`src/rtl/regfile_sequencer.sv`:
```
// Instruction sequencer: fetches over req/valid, decodes, and drives register-file control for one EXEC cycle.
// Optional single-step mode (PAUSE after each executed instruction) is enabled by defining REGFILE_SEQ_STEP_EN.
module regfile_sequencer #(
  parameter int PC_WIDTH   = 8,
  parameter int DATA_WIDTH = 16
) (
  input  logic                  clk,
  input  logic                  reset,
  input  logic                  start,
`ifdef REGFILE_SEQ_STEP_EN
  input  logic                  step,
`endif
  output logic                  instr_req,
  output logic [PC_WIDTH-1:0]   instr_addr,
  input  logic                  instr_valid,
  input  logic [31:0]           instr_data,
  output logic [DATA_WIDTH-1:0] opcode,
  output logic [3:0]            addr_1,
  output logic [3:0]            addr_2,
  output logic [3:0]            addr_3,
  output logic [DATA_WIDTH-1:0] imm_data,
  output logic                  wr_sel_imm,
  input  logic [DATA_WIDTH-1:0] read_data_reg,
  output logic [DATA_WIDTH-1:0] rd_data,
  output logic                  rd_valid,
  output logic                  busy,
  output logic                  halted
);

  typedef enum logic [2:0] {
    IDLE, FETCH, EXEC, HALTED
`ifdef REGFILE_SEQ_STEP_EN
    , PAUSE
`endif
  } state_e;

  typedef enum logic [2:0] {K_NOP, K_ALU, K_WR, K_RD, K_HALT} kind_e;

`ifdef REGFILE_SEQ_STEP_EN
  localparam state_e POST_EXEC = PAUSE;
`else
  localparam state_e POST_EXEC = FETCH;
`endif

  state_e              state, state_n;
  kind_e               kind, kind_in;
  logic [PC_WIDTH-1:0] pc;
  logic                unused_rsvd;

  assign unused_rsvd = ^instr_data[3:0];

  always_comb begin
    kind_in = K_NOP;
    if (instr_data[31:28] == 4'b0001)      kind_in = K_ALU;
    else if (instr_data[31:24] == 8'h21)   kind_in = K_WR;
    else if (instr_data[31:24] == 8'h22)   kind_in = K_RD;
    else if (instr_data[31:24] == 8'hFF)   kind_in = K_HALT;
  end

  always_comb begin
    state_n = state;
    case (state)
      IDLE, HALTED: if (start) state_n = FETCH;
      FETCH:        if (instr_valid) state_n = EXEC;
      EXEC:         state_n = (kind == K_HALT) ? HALTED : POST_EXEC;
`ifdef REGFILE_SEQ_STEP_EN
      PAUSE:        if (step) state_n = FETCH;
`endif
      default:      state_n = IDLE;
    endcase
  end

  // Control outputs are registered on the FETCH->EXEC edge so they are live for exactly the EXEC cycle.
  always_ff @(posedge clk or posedge reset) begin
    if (reset) begin
      state      <= IDLE;
      kind       <= K_NOP;
      pc         <= '0;
      opcode     <= '0;
      addr_1     <= '0;
      addr_2     <= '0;
      addr_3     <= '0;
      imm_data   <= '0;
      wr_sel_imm <= 1'b0;
      rd_data    <= '0;
      rd_valid   <= 1'b0;
    end else begin
      state      <= state_n;
      opcode     <= '0;
      addr_1     <= '0;
      addr_2     <= '0;
      addr_3     <= '0;
      imm_data   <= '0;
      wr_sel_imm <= 1'b0;
      rd_valid   <= 1'b0;
      if ((state == IDLE || state == HALTED) && start)
        pc <= '0;
      if (state == EXEC && kind != K_HALT)
        pc <= pc + PC_WIDTH'(1);
      if (state == FETCH && instr_valid) begin
        kind <= kind_in;
        case (kind_in)
          K_ALU: begin
            opcode <= DATA_WIDTH'(instr_data[31:16]);
            addr_1 <= instr_data[15:12];
            addr_2 <= instr_data[11:8];
            addr_3 <= instr_data[7:4];
          end
          K_WR: begin
            opcode     <= DATA_WIDTH'(instr_data[31:16]);
            addr_3     <= instr_data[19:16];
            imm_data   <= DATA_WIDTH'(instr_data[15:0]);
            wr_sel_imm <= 1'b1;
          end
          K_RD: begin
            opcode <= DATA_WIDTH'(instr_data[31:16]);
            addr_3 <= instr_data[19:16];
          end
          default: ;
        endcase
      end
      if (state == EXEC && kind == K_RD) begin
        rd_data  <= read_data_reg;
        rd_valid <= 1'b1;
      end
    end
  end

  // Combinational from state so an asynchronous reset drops the request immediately.
  assign instr_req  = (state == FETCH);
  assign instr_addr = pc;
  assign busy       = (state != IDLE) && (state != HALTED);
  assign halted     = (state == HALTED);

endmodule

```
`config.mk`:
```
export PLATFORM = asap7
export DESIGN_NAME = regfile_sequencer
export DESIGN_NICKNAME = d
export VERILOG_FILES = /design/src/rtl/regfile_sequencer.sv
export SDC_FILE = /design/constraint.sdc
export NUM_CORES = 1
export LEC_CHECK = 0
export ABC_AREA = 0
export BUFFER_PORTS_ARGS = -buffer_cell BUFx3_ASAP7_75t_R
export CORE_MARGIN = 1
export CORE_UTILIZATION = 40
export CORNER = BC
export DETAILED_ROUTE_END_ITERATION = 8
export PLACE_DENSITY = 0.79
export SETUP_SLACK_MARGIN = 40.0
export SLEW_MARGIN = 20
export SYNTH_ARGS = -nofsm -noshare
export SYNTH_HDL_FRONTEND = slang
export SYNTH_SLANG_ARGS = --single-unit
export TNS_END_PERCENT = 50
```
`constraint.sdc`:
```
# times in ps, capacitances in fF
create_clock -name clk -period 170 [get_ports clk]
set_input_delay 8.5 -clock clk [delete_from_list [all_inputs] [get_ports clk]]
set_output_delay 8.5 -clock clk [all_outputs]
set_load 5 [all_outputs]
```
==> results of run 1 <==
## worst max-delay path by stage
stage	slack (ps)	end	cells after the start	start
floorplan	-7	imm_data[10]	5	state[0]
finish	-4	rd_data[14]	6	state[0]
global route	-9	busy	4	state[1]
CTS	-3	busy	4	state[1]
global placement	7	rd_data[15]	4	state[0]
detailed placement	5	rd_data[14]	4	state[0]
## layout make-up
cell class / instances / share of cell area (%)
inverters: 82 / 4.824
clock inverters: 2 / 0.2235
tie cells: 75 / 4.191
repair buffers: 280 / 30.02
clock buffers: 14 / 2.514
multi-input cells: 135 / 19.80
repair inverters: 2 / 0.1676
well taps: 78 / 2.906
flip-flops and latches: 73 / 35.35
## per-layer routing
metal / share of wire, % / track usage (%) / vias to the layer above
M7: 0 / 0 / -
M6: 0 / 0 / 0
M5: 4.8 / 3.662 / 0
M4: 10 / 3.060 / 72
M3: 52 / 19.36 / 292
M2: 33 / 18.43 / 2142
M1: - / - / 1565
## worst min-delay path, delay by kind of cell
family	cells	cell delay (ps)
AND/OR/NAND/NOR	1	7
AO/OA/AOI/OAI	1	17
buffers and inverters	3	30
## state kept, by name (all words and copies together), names as in the netlist
| register | count |
|---|---|
| addr_2 | 4 |
| wr_sel_imm | 1 |
| addr_1 | 4 |
| rd_data | 16 |
| opcode | 14 |
| imm_data | 16 |
| kind | 3 |
| addr_3 | 4 |
| rd_valid | 1 |
| instr_addr | 8 |
| state | 2 |
## cell families (layout without fill, tap and decap cells)
kind of cell,Yosys count,count (layout),share of synthesized area (%)
buffers and inverters,93,380,10.49
AO/OA/AOI/OAI,42,43,10.08
XOR/XNOR,2,2,0.6888
other,2,75,0.1879
flip-flops,73,73,59.42
AND/OR/NAND/NOR,90,90,19.13
## per-stage QoR
stage / hold WS (ps) / utilization [%] / instance area [um2]
3_3_place_gp: 18.86 / 56.38 / 63.80
6_report: 1.960 / 69.18 / 78.28
3_5_place_dp: 19.65 / 56.38 / 63.80
2_1_floorplan: 7.285 / - / 50.67
5_1_grt: 1.096 / 69.18 / 78.28
4_1_cts: -3.936 / 67.32 / 76.18
## synth_stat cells
library cell	instances	share of area (%)
INVx4	1	0.19
NOR2x1	4	0.75
TIEHIx1	1	0.094
BUFx12f	1	0.56
BUFx6f	2	0.63
BUFx4f	1	0.25
DFFASRHQNx1	73	59
AOI211x1	1	0.38
OR4x1	4	0.88
AND2x2	26	4.9
AO221x1	2	0.63
AO21x1	6	1.1
INVx1	80	7.5
TIELOx1	1	0.094
OA21x2	17	3.7
NAND2x1	3	0.56
BUFx2	4	0.63
OR5x1	2	0.50
AND3x1	16	3.0
XOR2x2	1	0.34
OA211x2	6	1.5
OR2x2	16	3.0
AO21x2	1	0.22
XNOR2x2	1	0.34
OAI21x1	1	0.25
AND2x4	10	3.1
AO32x1	6	1.5
AND4x2	1	0.25
OR3x4	1	0.28
BUFx3	3	0.56
AND4x1	4	0.88
AO211x2	1	0.50
OR3x1	2	0.38
INVx3	1	0.16
AND5x2	1	0.63
AOI21x1	1	0.25
## timing repair
| item | in CTS | in global routing |
|---|---|---|
| pin swaps | 15 | 15 |
| endpoints found under the setup margin | 82 | 95 |
| endpoints found under the hold margin | 84 | 6 |
| cloned | 3 | 3 |
| setup buffers | 6 | 8 |
| hold buffers | 122 | 4 |
| gates resized for setup | 22 | 17 |
## power groups by stage
stage | combinational [mW] | clock [mW] | sequential (mW)
floorplan | 0.364 | 0 | 0.489
CTS | 0.683 | 0.538 | 0.472
finish | 0.746 | 0.537 | 0.472
detailed placement | 0.547 | 0 | 0.485
global placement | 0.542 | 0 | 0.485
global route | 0.774 | 0.563 | 0.474
==> summary.md, run 1 <==
| Metric | Value |
|---|---|
| Drt pass-1 iters | 4 |
| Core area | ~110 um2 |
| Cells after Synth | a little over 300 |
| Remaining antenna violation count | 0 |
| Layout Skew | approximately 2.9 ps |
| Seq/Total Area, Yosys | between 50% and 60% |
| WS Path Type | flip-flop to flip-flop |
| R2R setup slack | -4 ps |
| P_leak | around 46 nW |
| Total power | ~1.8 mW |
| IO Pins | 125 |
| Die width | 12.79 um |
| CTS Sinks | 73 |
| Minimum clock period | ~170 ps |
| Max Freq | roughly 5.7 GHz |
| Int Pwr | about 1.1 mW |
| PnR worst setup slack | -4.015 ps |
| Area delta synth->final | 68.09% |
| Sw Share | a little over a third |
| Crit path launch type | flip-flop |
| Period utilization | 102.4% |
| Setup violations, final | 23 |
| Most frequent cells in the layout | BUFx3, BUFx2, INVx1, DFFASRHQNx1, TIEHIx1 |
| Post-DP HPWL | 805.2 um |
| Count of buffers from port buffering | 122 |
| Max stage delay on crit path | between 40 and 50 ps |
| Seq. cell area | ~28 um2 |
| Worst EP required | 204 ps |
| Clock insertion delay at the later pin of the skew report | around 47 ps |
| Vias per std cell | 5.494 |
| Number of global-route vias before repair | around 4,000 |
| DRT Wirelength | about 1200 um |
| Clock power frac | about 31% |
| Crit Reg-Reg Endpoint | rd_data[14] |
| Cell Area, Synth | around 47 um2 |
| Final Non-Filler Cells | 741 |
| Type of the worst min-delay path | primary input to flip-flop |
| Most common cell after layout, fill and taps aside | BUFx3 |
| CP arrival | slightly above 200 ps |
| Worst-path fanout max | 7 |
| Chip Height | between 10 and 15 um |
| Maximum vdd drop | 10.20 mV |
| Die area | ~160 um2 |
| Worst hold start | start |
| Most common cell on crit path | INVx4 |
| Fillers | roughly 530 |
| Remaining global-route overflow | 0 |
| DRT M2 WL | 398 um |
| Syn Area/Cell | around 0.15 um2 |
| Htree depth | 3 |
| Share of total power in sequential cells | between 20% and 30% |
| Final GP Congestion | approximately 0.55 |
| R2R cell count | 6 |
| Pre-CTS setup slack | approximately 5.4 ps |
| Initial core utilization | between 40% and 50% |
| Yosys warnings | 1 |
| Outcome | finished with violations |
| Reg-to-reg critical path startpoint | state[0] |
| Min-Delay Endpoint | state[0] |
| Slew @ Worst Pin | roughly 64 ps |
| Worst Hold Depth | 5 |
| Endpoint class of the critical path | flip-flop |
| RSZ-0062 raised after global routing | yes |
| CP delay by family, top | buffers and inverters |
| Buffer and inverter count on the worst path | 4 |
| WL M3 | approximately 620 um |
| Number of max-cap violations | 0 |
| Max-slew violation count | 0 |
| Comb power frac | 42.5% |
| Relative slew slack | between 80% and 90% |
| Yosys cell types | 36 |
| DR WL/cell | 1.615 um |
| Critical path's slowest cell | OR5x2 |
| Total track usage | under 10% |
| Nets@finish | 710 |
| First-iteration detailed-routing DRC count | 71 |
| Multi-input logic area | between 15 and 20 um2 |
| # DRC | 0 |
| Vias | slightly above 4,000 |
| Largest net degree at the start of global routing | 37 |
| Fin. Hold Viols | 0 |
| Sw power | slightly above 600 uW |
| Pwr Density | about 22,000 mW/mm2 |
| Longest Clk Path Bufs | 2 |
| Synth Register Bits | 73 |
| Worst-path cell chain | BUFx3 > INVx4 > OR5x2 > BUFx6f > INVx4 > OA21x2 |
| First-pass GRT wire length | ~1900 um |
| Root Buffer | BUFx4 |
| CTS tree | built |
| Reg clk slew, reported paths | ~17 ps |
| # rows | 39 |
| TNS Setup | -34.64 ps |
| Share of layout cells above drive strength 1 | 59.28% |
| Failing checks | negative setup slack |
| ANT cells | 0 |
| M4 wire length | ~120 um |
| Inst Count DP | approximately 580 |
| CTS Buf Count | 9 |
Power figures use the tool's default switching activity.
==> inputs of run 2 (changes only) <==
Settings changed: BUFFER_PORTS_ARGS -buffer_cell BUFx3_ASAP7_75t_R to -buffer_cell BUFx4_ASAP7_75t_R, SETUP_SLACK_MARGIN 40.0 to unset.
==> run 2 against run 1 <==
Compared with the run above:
- combinational power is 11% lower
- routed wire length fell by 10%
- cell count down 4.3%
- register-to-register slack improved by 7 ps
- global-route usage shrank 0.92 points
- core utilization down 2.6 points
- the run now ends clean
- critical path depth decreased by 2
- cell area decreased by 3.8%
- non-clock buffer count down 29
- power fell by 8.9%
- clock power shrank 13%
- die area is the same
==> summary.md, run 2 (same netlist as run 1, synthesis figures left out) <==
| Metric | Value |
|---|---|
| DRT Wirelength | 1073 um (-10%) |
| R2R setup slack | 3 ps (+7 ps) |
| Pwr Density | 21,210 mW/mm2 (-5.4%) |
| Share of layout cells above drive strength 1 | 56.10% (-3.2 points) |
| Max Freq | 5.889 GHz (+2.5%) |
| # DRC | 0 (unchanged) |
| Crit Reg-Reg Endpoint | rd_data[12] |
| P_leak | 41.87 nW (-8.9%) |
| DR WL/cell | 1.513 um (-6.3%) |
| Fin. Hold Viols | 0 (unchanged) |
| Die width | 12.79 um (unchanged) |
| Core area | 113.2 um2 (unchanged) |
| CTS Sinks | 73 (unchanged) |
| Root Buffer | BUFx4 |
| Die area | 163.6 um2 (unchanged) |
| Worst EP required | 162 ps (-42 ps) |
| Worst-path fanout max | 2 (-5) |
| PnR worst setup slack | 0.1849 ps (+4.200 ps) |
| Number of max-cap violations | 0 (unchanged) |
| Remaining antenna violation count | 0 (unchanged) |
| Longest Clk Path Bufs | 2 (unchanged) |
| ANT cells | 0 (unchanged) |
| TNS Setup | 0 ps (+34.64 ps) |
| Setup violations, final | 0 (-100%) |
| CP arrival | 161 ps (-46 ps) |
| Most frequent cells in the layout | BUFx4, BUFx2, INVx1, DFFASRHQNx1, TIEHIx1 |
| Vias per std cell | 5.396 (-1.8%) |
| Minimum clock period | 169.8 ps (-4.200 ps) |
| Area delta synth->final | 61.74% |
| Crit path launch type | flip-flop |
| Reg clk slew, reported paths | 17 ps (about the same) |
| Drt pass-1 iters | 3 (-1) |
| Initial core utilization | 41.16% (unchanged) |
| Htree depth | 3 (unchanged) |
| Core Util, Final | 66.56% (-2.6 points) |
| R2R cell count | 5 (-1) |
| IO Pins | 125 (unchanged) |
| Nets@finish | 678 (-4.5%) |
| Top flop regs | imm_data: 16 flops, rd_data: 16 flops, opcode: 14 flops |
| Outcome | finished clean |
| Vias | 3,826 (-6.0%) |
| Multi-input logic area | 14.04 um2 (-9.4%) |
| Largest net degree at the start of global routing | 29 (-22%) |
| Setup crit end | busy |
| First-iteration detailed-routing DRC count | 51 (-28%) |
| Slew @ Worst Pin | 79.77 ps (+15.97 ps) |
| Post-DP HPWL | 765.9 um (-4.9%) |
| Endpoint class of the critical path | primary output |
| Count of buffers from port buffering | 122 (unchanged) |
| Remaining global-route overflow | 0 (unchanged) |
| Clock insertion delay at the later pin of the skew report | 47 ps (about the same) |
| CTS tree | built |
| Fillers | 530 (+0.19%) |
| Maximum vdd drop | 9.996 mV (-2.0%) |
| RSZ-0062 raised after global routing | yes |
| Total track usage | 8.166% (-0.92 points) |
| Number of global-route vias before repair | 3,831 (-6.7%) |
| Seq. cell area | 27.67 um2 (unchanged) |
| Type of the worst min-delay path | primary input to flip-flop |
| Pre-CTS setup slack | 3.799 ps (-1.586 ps) |
| Final GP Congestion | 0.5545 (+0.47%) |
| # rows | 39 (unchanged) |
| Crit path launch | state[0] |
| WS Path Type | flip-flop to primary output |
| CTS Buf Count | 9 (unchanged) |
| Relative slew slack | 75.07% (-5.0 points) |
| First-pass GRT wire length | 1713 um (-10%) |
| Most common cell after layout, fill and taps aside | BUFx4 |
| Max-slew violation count | 0 (unchanged) |
| Period utilization | 99.89% (-2.5 points) |
| Chip Height | 12.79 um (unchanged) |
| Reg-to-reg critical path startpoint | state[1] |
| Layout Skew | 3.270 ps (+0.3949 ps) |
| Total power | 1.598 mW (-8.9%) |
-- run 2: critical path, cell delays in order (launching register included) --
cell and delay (ps):
DFFASRHQNx1 49, BUFx3 18, XNOR2x2 27, INVx2 6, BUFx6f 13
-- run 2: where the power goes --
| group | total [mW] | switching, mW | internal [mW] |
|---|---|---|---|
| clock network | 0.466 | 0.229 | 0.237 |
| logic | 0.663 | 0.329 | 0.334 |
| registers | 0.468 | 0.0220 | 0.446 |
-- run 2: per-stage QoR --
stage | hold slack, ps | instance area (um2) | cells
2_1_floorplan | 7.285 | 49.88 | 375
3_3_place_gp | 25.57 | 65.29 | 583
3_5_place_dp | 25.74 | 65.29 | 583
4_1_cts | 0.03381 | 74.21 | 695
5_1_grt | 0.02950 | 75.32 | 709
6_report | 2.610 | 75.32 | 709
-- run 2: worst min path at each step --
stage / from / end / slack, ps / depth (start not counted)
finish: read_data_reg[7] / rd_data[7] / 3 / 4
global route: read_data_reg[2] / rd_data[2] / 0.03 / 4
CTS: instr_data[23] / opcode[7] / 0.03 / 4
detailed placement: instr_data[15] / addr_1[3] / 26 / 2
global placement: instr_data[15] / addr_1[3] / 26 / 2
floorplan: instr_data[12] / addr_1[0] / 7 / 1
-- run 2: metal layers --
metal | GRT usage, % | wire (um) | vias to the layer above
M7 | 0 | 0 | -
M6 | 0 | 0 | 0
M4 | 4.518 | 121 | 67
M2 | 15.80 | 371 | 1999
M5 | 3.085 | 45 | 0
M3 | 16.82 | 535 | 261
M1 | - | - | 1499
-- run 2: layout make-up --
class	count	area share [%]
tap	78	3.020
clock inverter	3	0.3484
timing repair buffer	251	29.91
tie	75	4.355
multi-input combinational	134	18.64
clock buffer	13	2.091
inverter	82	4.897
sequential	73	36.74
-- run 2: timing repair --
item	CTS	global route
hold buffers	94	14
pin swaps	0	0
endpoints found under the hold margin	85	15
setup buffers	2	0
resized for setup	3	4
setup endpoints to repair	2	3
==> inputs of run 3 (changes only) <==
Settings changed: REMOVE_ABC_BUFFERS set to 1.
==> run 3 against run 2 <==
Compared with the run above:
- clock power is 11% lower
- count of clock-buffer cells in the layout is 4 lower
- largest cell class unchanged
- the flow now finishes with violations (negative setup slack)
- fmax is 1.0% lower
- cell count is 1.6% higher
- sequential share of layout area decreased by 0.46 points
==> summary.md, run 3 (same netlist as run 1, synthesis figures left out) <==
| Metric | Value |
|---|---|
| Layout Skew | 2.650 ps (-0.6199 ps) |
| Worst-path fanout max | 4 (+2) |
| Max Freq | 5.827 GHz (-1.0%) |
| Share of layout cells above drive strength 1 | 57.01% (+0.91 points) |
| Clock power frac | 26.4% (-2.8 points) |
| First-iteration detailed-routing DRC count | 54 (+5.9%) |
| Relative slew slack | 69.91% (-5.2 points) |
| Reg clk slew, reported paths | 18 ps (about the same) |
| Count of buffers from port buffering | 122 (unchanged) |
| CTS Buf Count | 9 (unchanged) |
| DRT Wirelength | 1125 um (+4.8%) |
| Setup violations, final | 7 (+7) |
| First-pass GRT wire length | 1725 um (+0.70%) |
| Int Pwr | 954.6 uW (-6.1%) |
| IO Pins | 125 (unchanged) |
| Type of the worst min-delay path | primary input to flip-flop |
| Fin. Hold Viols | 0 (unchanged) |
| CTS tree | built |
| Drt pass-1 iters | 4 (+1) |
| PnR worst setup slack | -1.611 ps (-1.796 ps) |
| Comb power frac | 43.7% (+2.2 points) |
| Pwr Density | 20,630 mW/mm2 (-2.7%) |
| Top flop regs | imm_data: 16 flops, rd_data: 16 flops, opcode: 14 flops |
| Total power | 1.574 mW (-1.5%) |
| # rows | 39 (unchanged) |
| Die area | 163.6 um2 (unchanged) |
| Number of max-cap violations | 0 (unchanged) |
| Post-DP HPWL | 761.2 um (-0.61%) |
| Total track usage | 8.179% (+0.013 points) |
| ANT cells | 0 (unchanged) |
| Final GP Congestion | 0.5321 (-4.0%) |
| Htree depth | 3 (unchanged) |
| Slew @ Worst Pin | 96.28 ps (+16.50 ps) |
| Number of global-route vias before repair | 3,771 (-1.6%) |
| Root Buffer | BUFx4 |
| Clock insertion delay at the later pin of the skew report | 47 ps (about the same) |
| Most common cell after layout, fill and taps aside | BUFx4 |
| Vias | 3,840 (+0.37%) |
| Die width | 12.79 um (unchanged) |
| Sw Share | 39.34% (+3.0 points) |
| Failing checks | negative setup slack |
| Area delta synth->final | 63.81% |
| Outcome | finished with violations |
| Share of total power in sequential cells | 29.9% (+0.6 points) |
| Sw power | 619.2 uW (+6.6%) |
| Vias per std cell | 5.333 (-1.2%) |
| Pre-CTS setup slack | 5.305 ps (+1.506 ps) |
| Minimum clock period | 171.6 ps (+1.796 ps) |
| Longest Clk Path Bufs | 2 (unchanged) |
| # DRC | 0 (unchanged) |
| Maximum vdd drop | 8.875 mV (-11%) |
| Hold_ws | 1.678 ps (-0.9316 ps) |
| Core Util, Final | 67.41% (+0.85 points) |
| Endpoint class of the critical path | primary output |
| CTS Sinks | 73 (unchanged) |
| Most frequent cells in the layout | BUFx4, BUFx2, INVx1, DFFASRHQNx1, TIEHIx1 |
| RSZ-0062 raised after global routing | yes |
| WS Path Type | flip-flop to primary output |
| CP arrival | 163 ps (+2 ps) |
| Chip Height | 12.79 um (unchanged) |
| Fillers | 559 (+5.5%) |
| Worst EP required | 162 ps (about the same) |
| Max-slew violation count | 0 (unchanged) |
| Crit path launch type | flip-flop |
| Period utilization | 100.9% (+1.1 points) |
| P_leak | 42.90 nW (+2.5%) |
| Largest net degree at the start of global routing | 27 (-6.9%) |
| Core area | 113.2 um2 (unchanged) |
| Remaining antenna violation count | 0 (unchanged) |
| Nets@finish | 689 (+1.6%) |
| Initial core utilization | 41.16% (unchanged) |
| Remaining global-route overflow | 0 (unchanged) |
| DR WL/cell | 1.563 um (+3.2%) |
==> run 3: cell type report <==
cell class / instances / area (um2) / area share [%]
Clock inverter: 7 / 0.6561 / 0.8601
Clock buffer: 9 / 0.9185 / 1.204
Multi-Input combinational cell: 135 / 14.33 / 18.79
Tie cell: 75 / 3.281 / 4.300
Tap cell: 78 / 2.274 / 2.982
Timing Repair Buffer: 261 / 23.46 / 30.75
Sequential cell: 73 / 27.67 / 36.28
Inverter: 82 / 3.689 / 4.836
==> run 3: final timing paths <==
| path | startpoint | end | slack (ps) | cells after the start |
|---|---|---|---|---|
| setup / recovery | state[1] | busy | -2 | 4 |
| hold / removal | instr_data[20] | opcode[4] | 2 | 4 |
| setup reg to reg | state[0] | imm_data[7] | -1 | 6 |
| hold reg to reg | kind[0] | kind[0] | 45 | 1 |
| max in group asynchronous | reset | instr_addr[2] | 99 | 5 |
| min in group asynchronous | reset | rd_data[2] | 6 | 4 |
==> run 3: what timing repair did <==
action,4_1_cts,5_1_grt
resized for setup,7,14
hold buffers,93,23
setup buffers,3,3
pin swaps,2,11
endpoints found under the hold margin,87,23
setup endpoints to repair,1,49
gates cloned,1,3
==> run 3: critical path, cell delays in order, from the launching register on <==
cell and delay [ps]:
DFFASRHQNx1 48, BUFx3 19, XNOR2x2 28, INVx2 7, BUFx6f 13
==> run 3: metrics by stage <==
stage	area, um2	setup TNS [ps]	instances
after floorplan	48.54	-1382	364
after global placement	64.74	0	578
after detailed placement	64.74	0	578
after CTS	73.64	-16.26	691
after global routing	76.28	-47.12	720
final	76.28	-4.090	720
==> run 3: per-layer routing <==
metal | vias up | track usage, % | wire length, um
M3 | 257 | 17.40 | 578
M2 | 1990 | 16.16 | 375
M6 | 0 | 0 | 0
M1 | 1523 | - | -
M5 | 0 | 2.734 | 49
M4 | 70 | 3.789 | 120
M7 | - | 0 | 0
==> run 3: power groups by stage <==
| stage | sequential (mW) | combinational (mW) | clock, mW |
|---|---|---|---|
| 2_1_floorplan | 0.500 | 0.315 | 0 |
| 3_3_place_gp | 0.484 | 0.543 | 0 |
| 3_5_place_dp | 0.486 | 0.548 | 0 |
| 4_1_cts | 0.471 | 0.645 | 0.421 |
| 5_1_grt | 0.472 | 0.711 | 0.441 |
| 6_report | 0.470 | 0.688 | 0.416 |
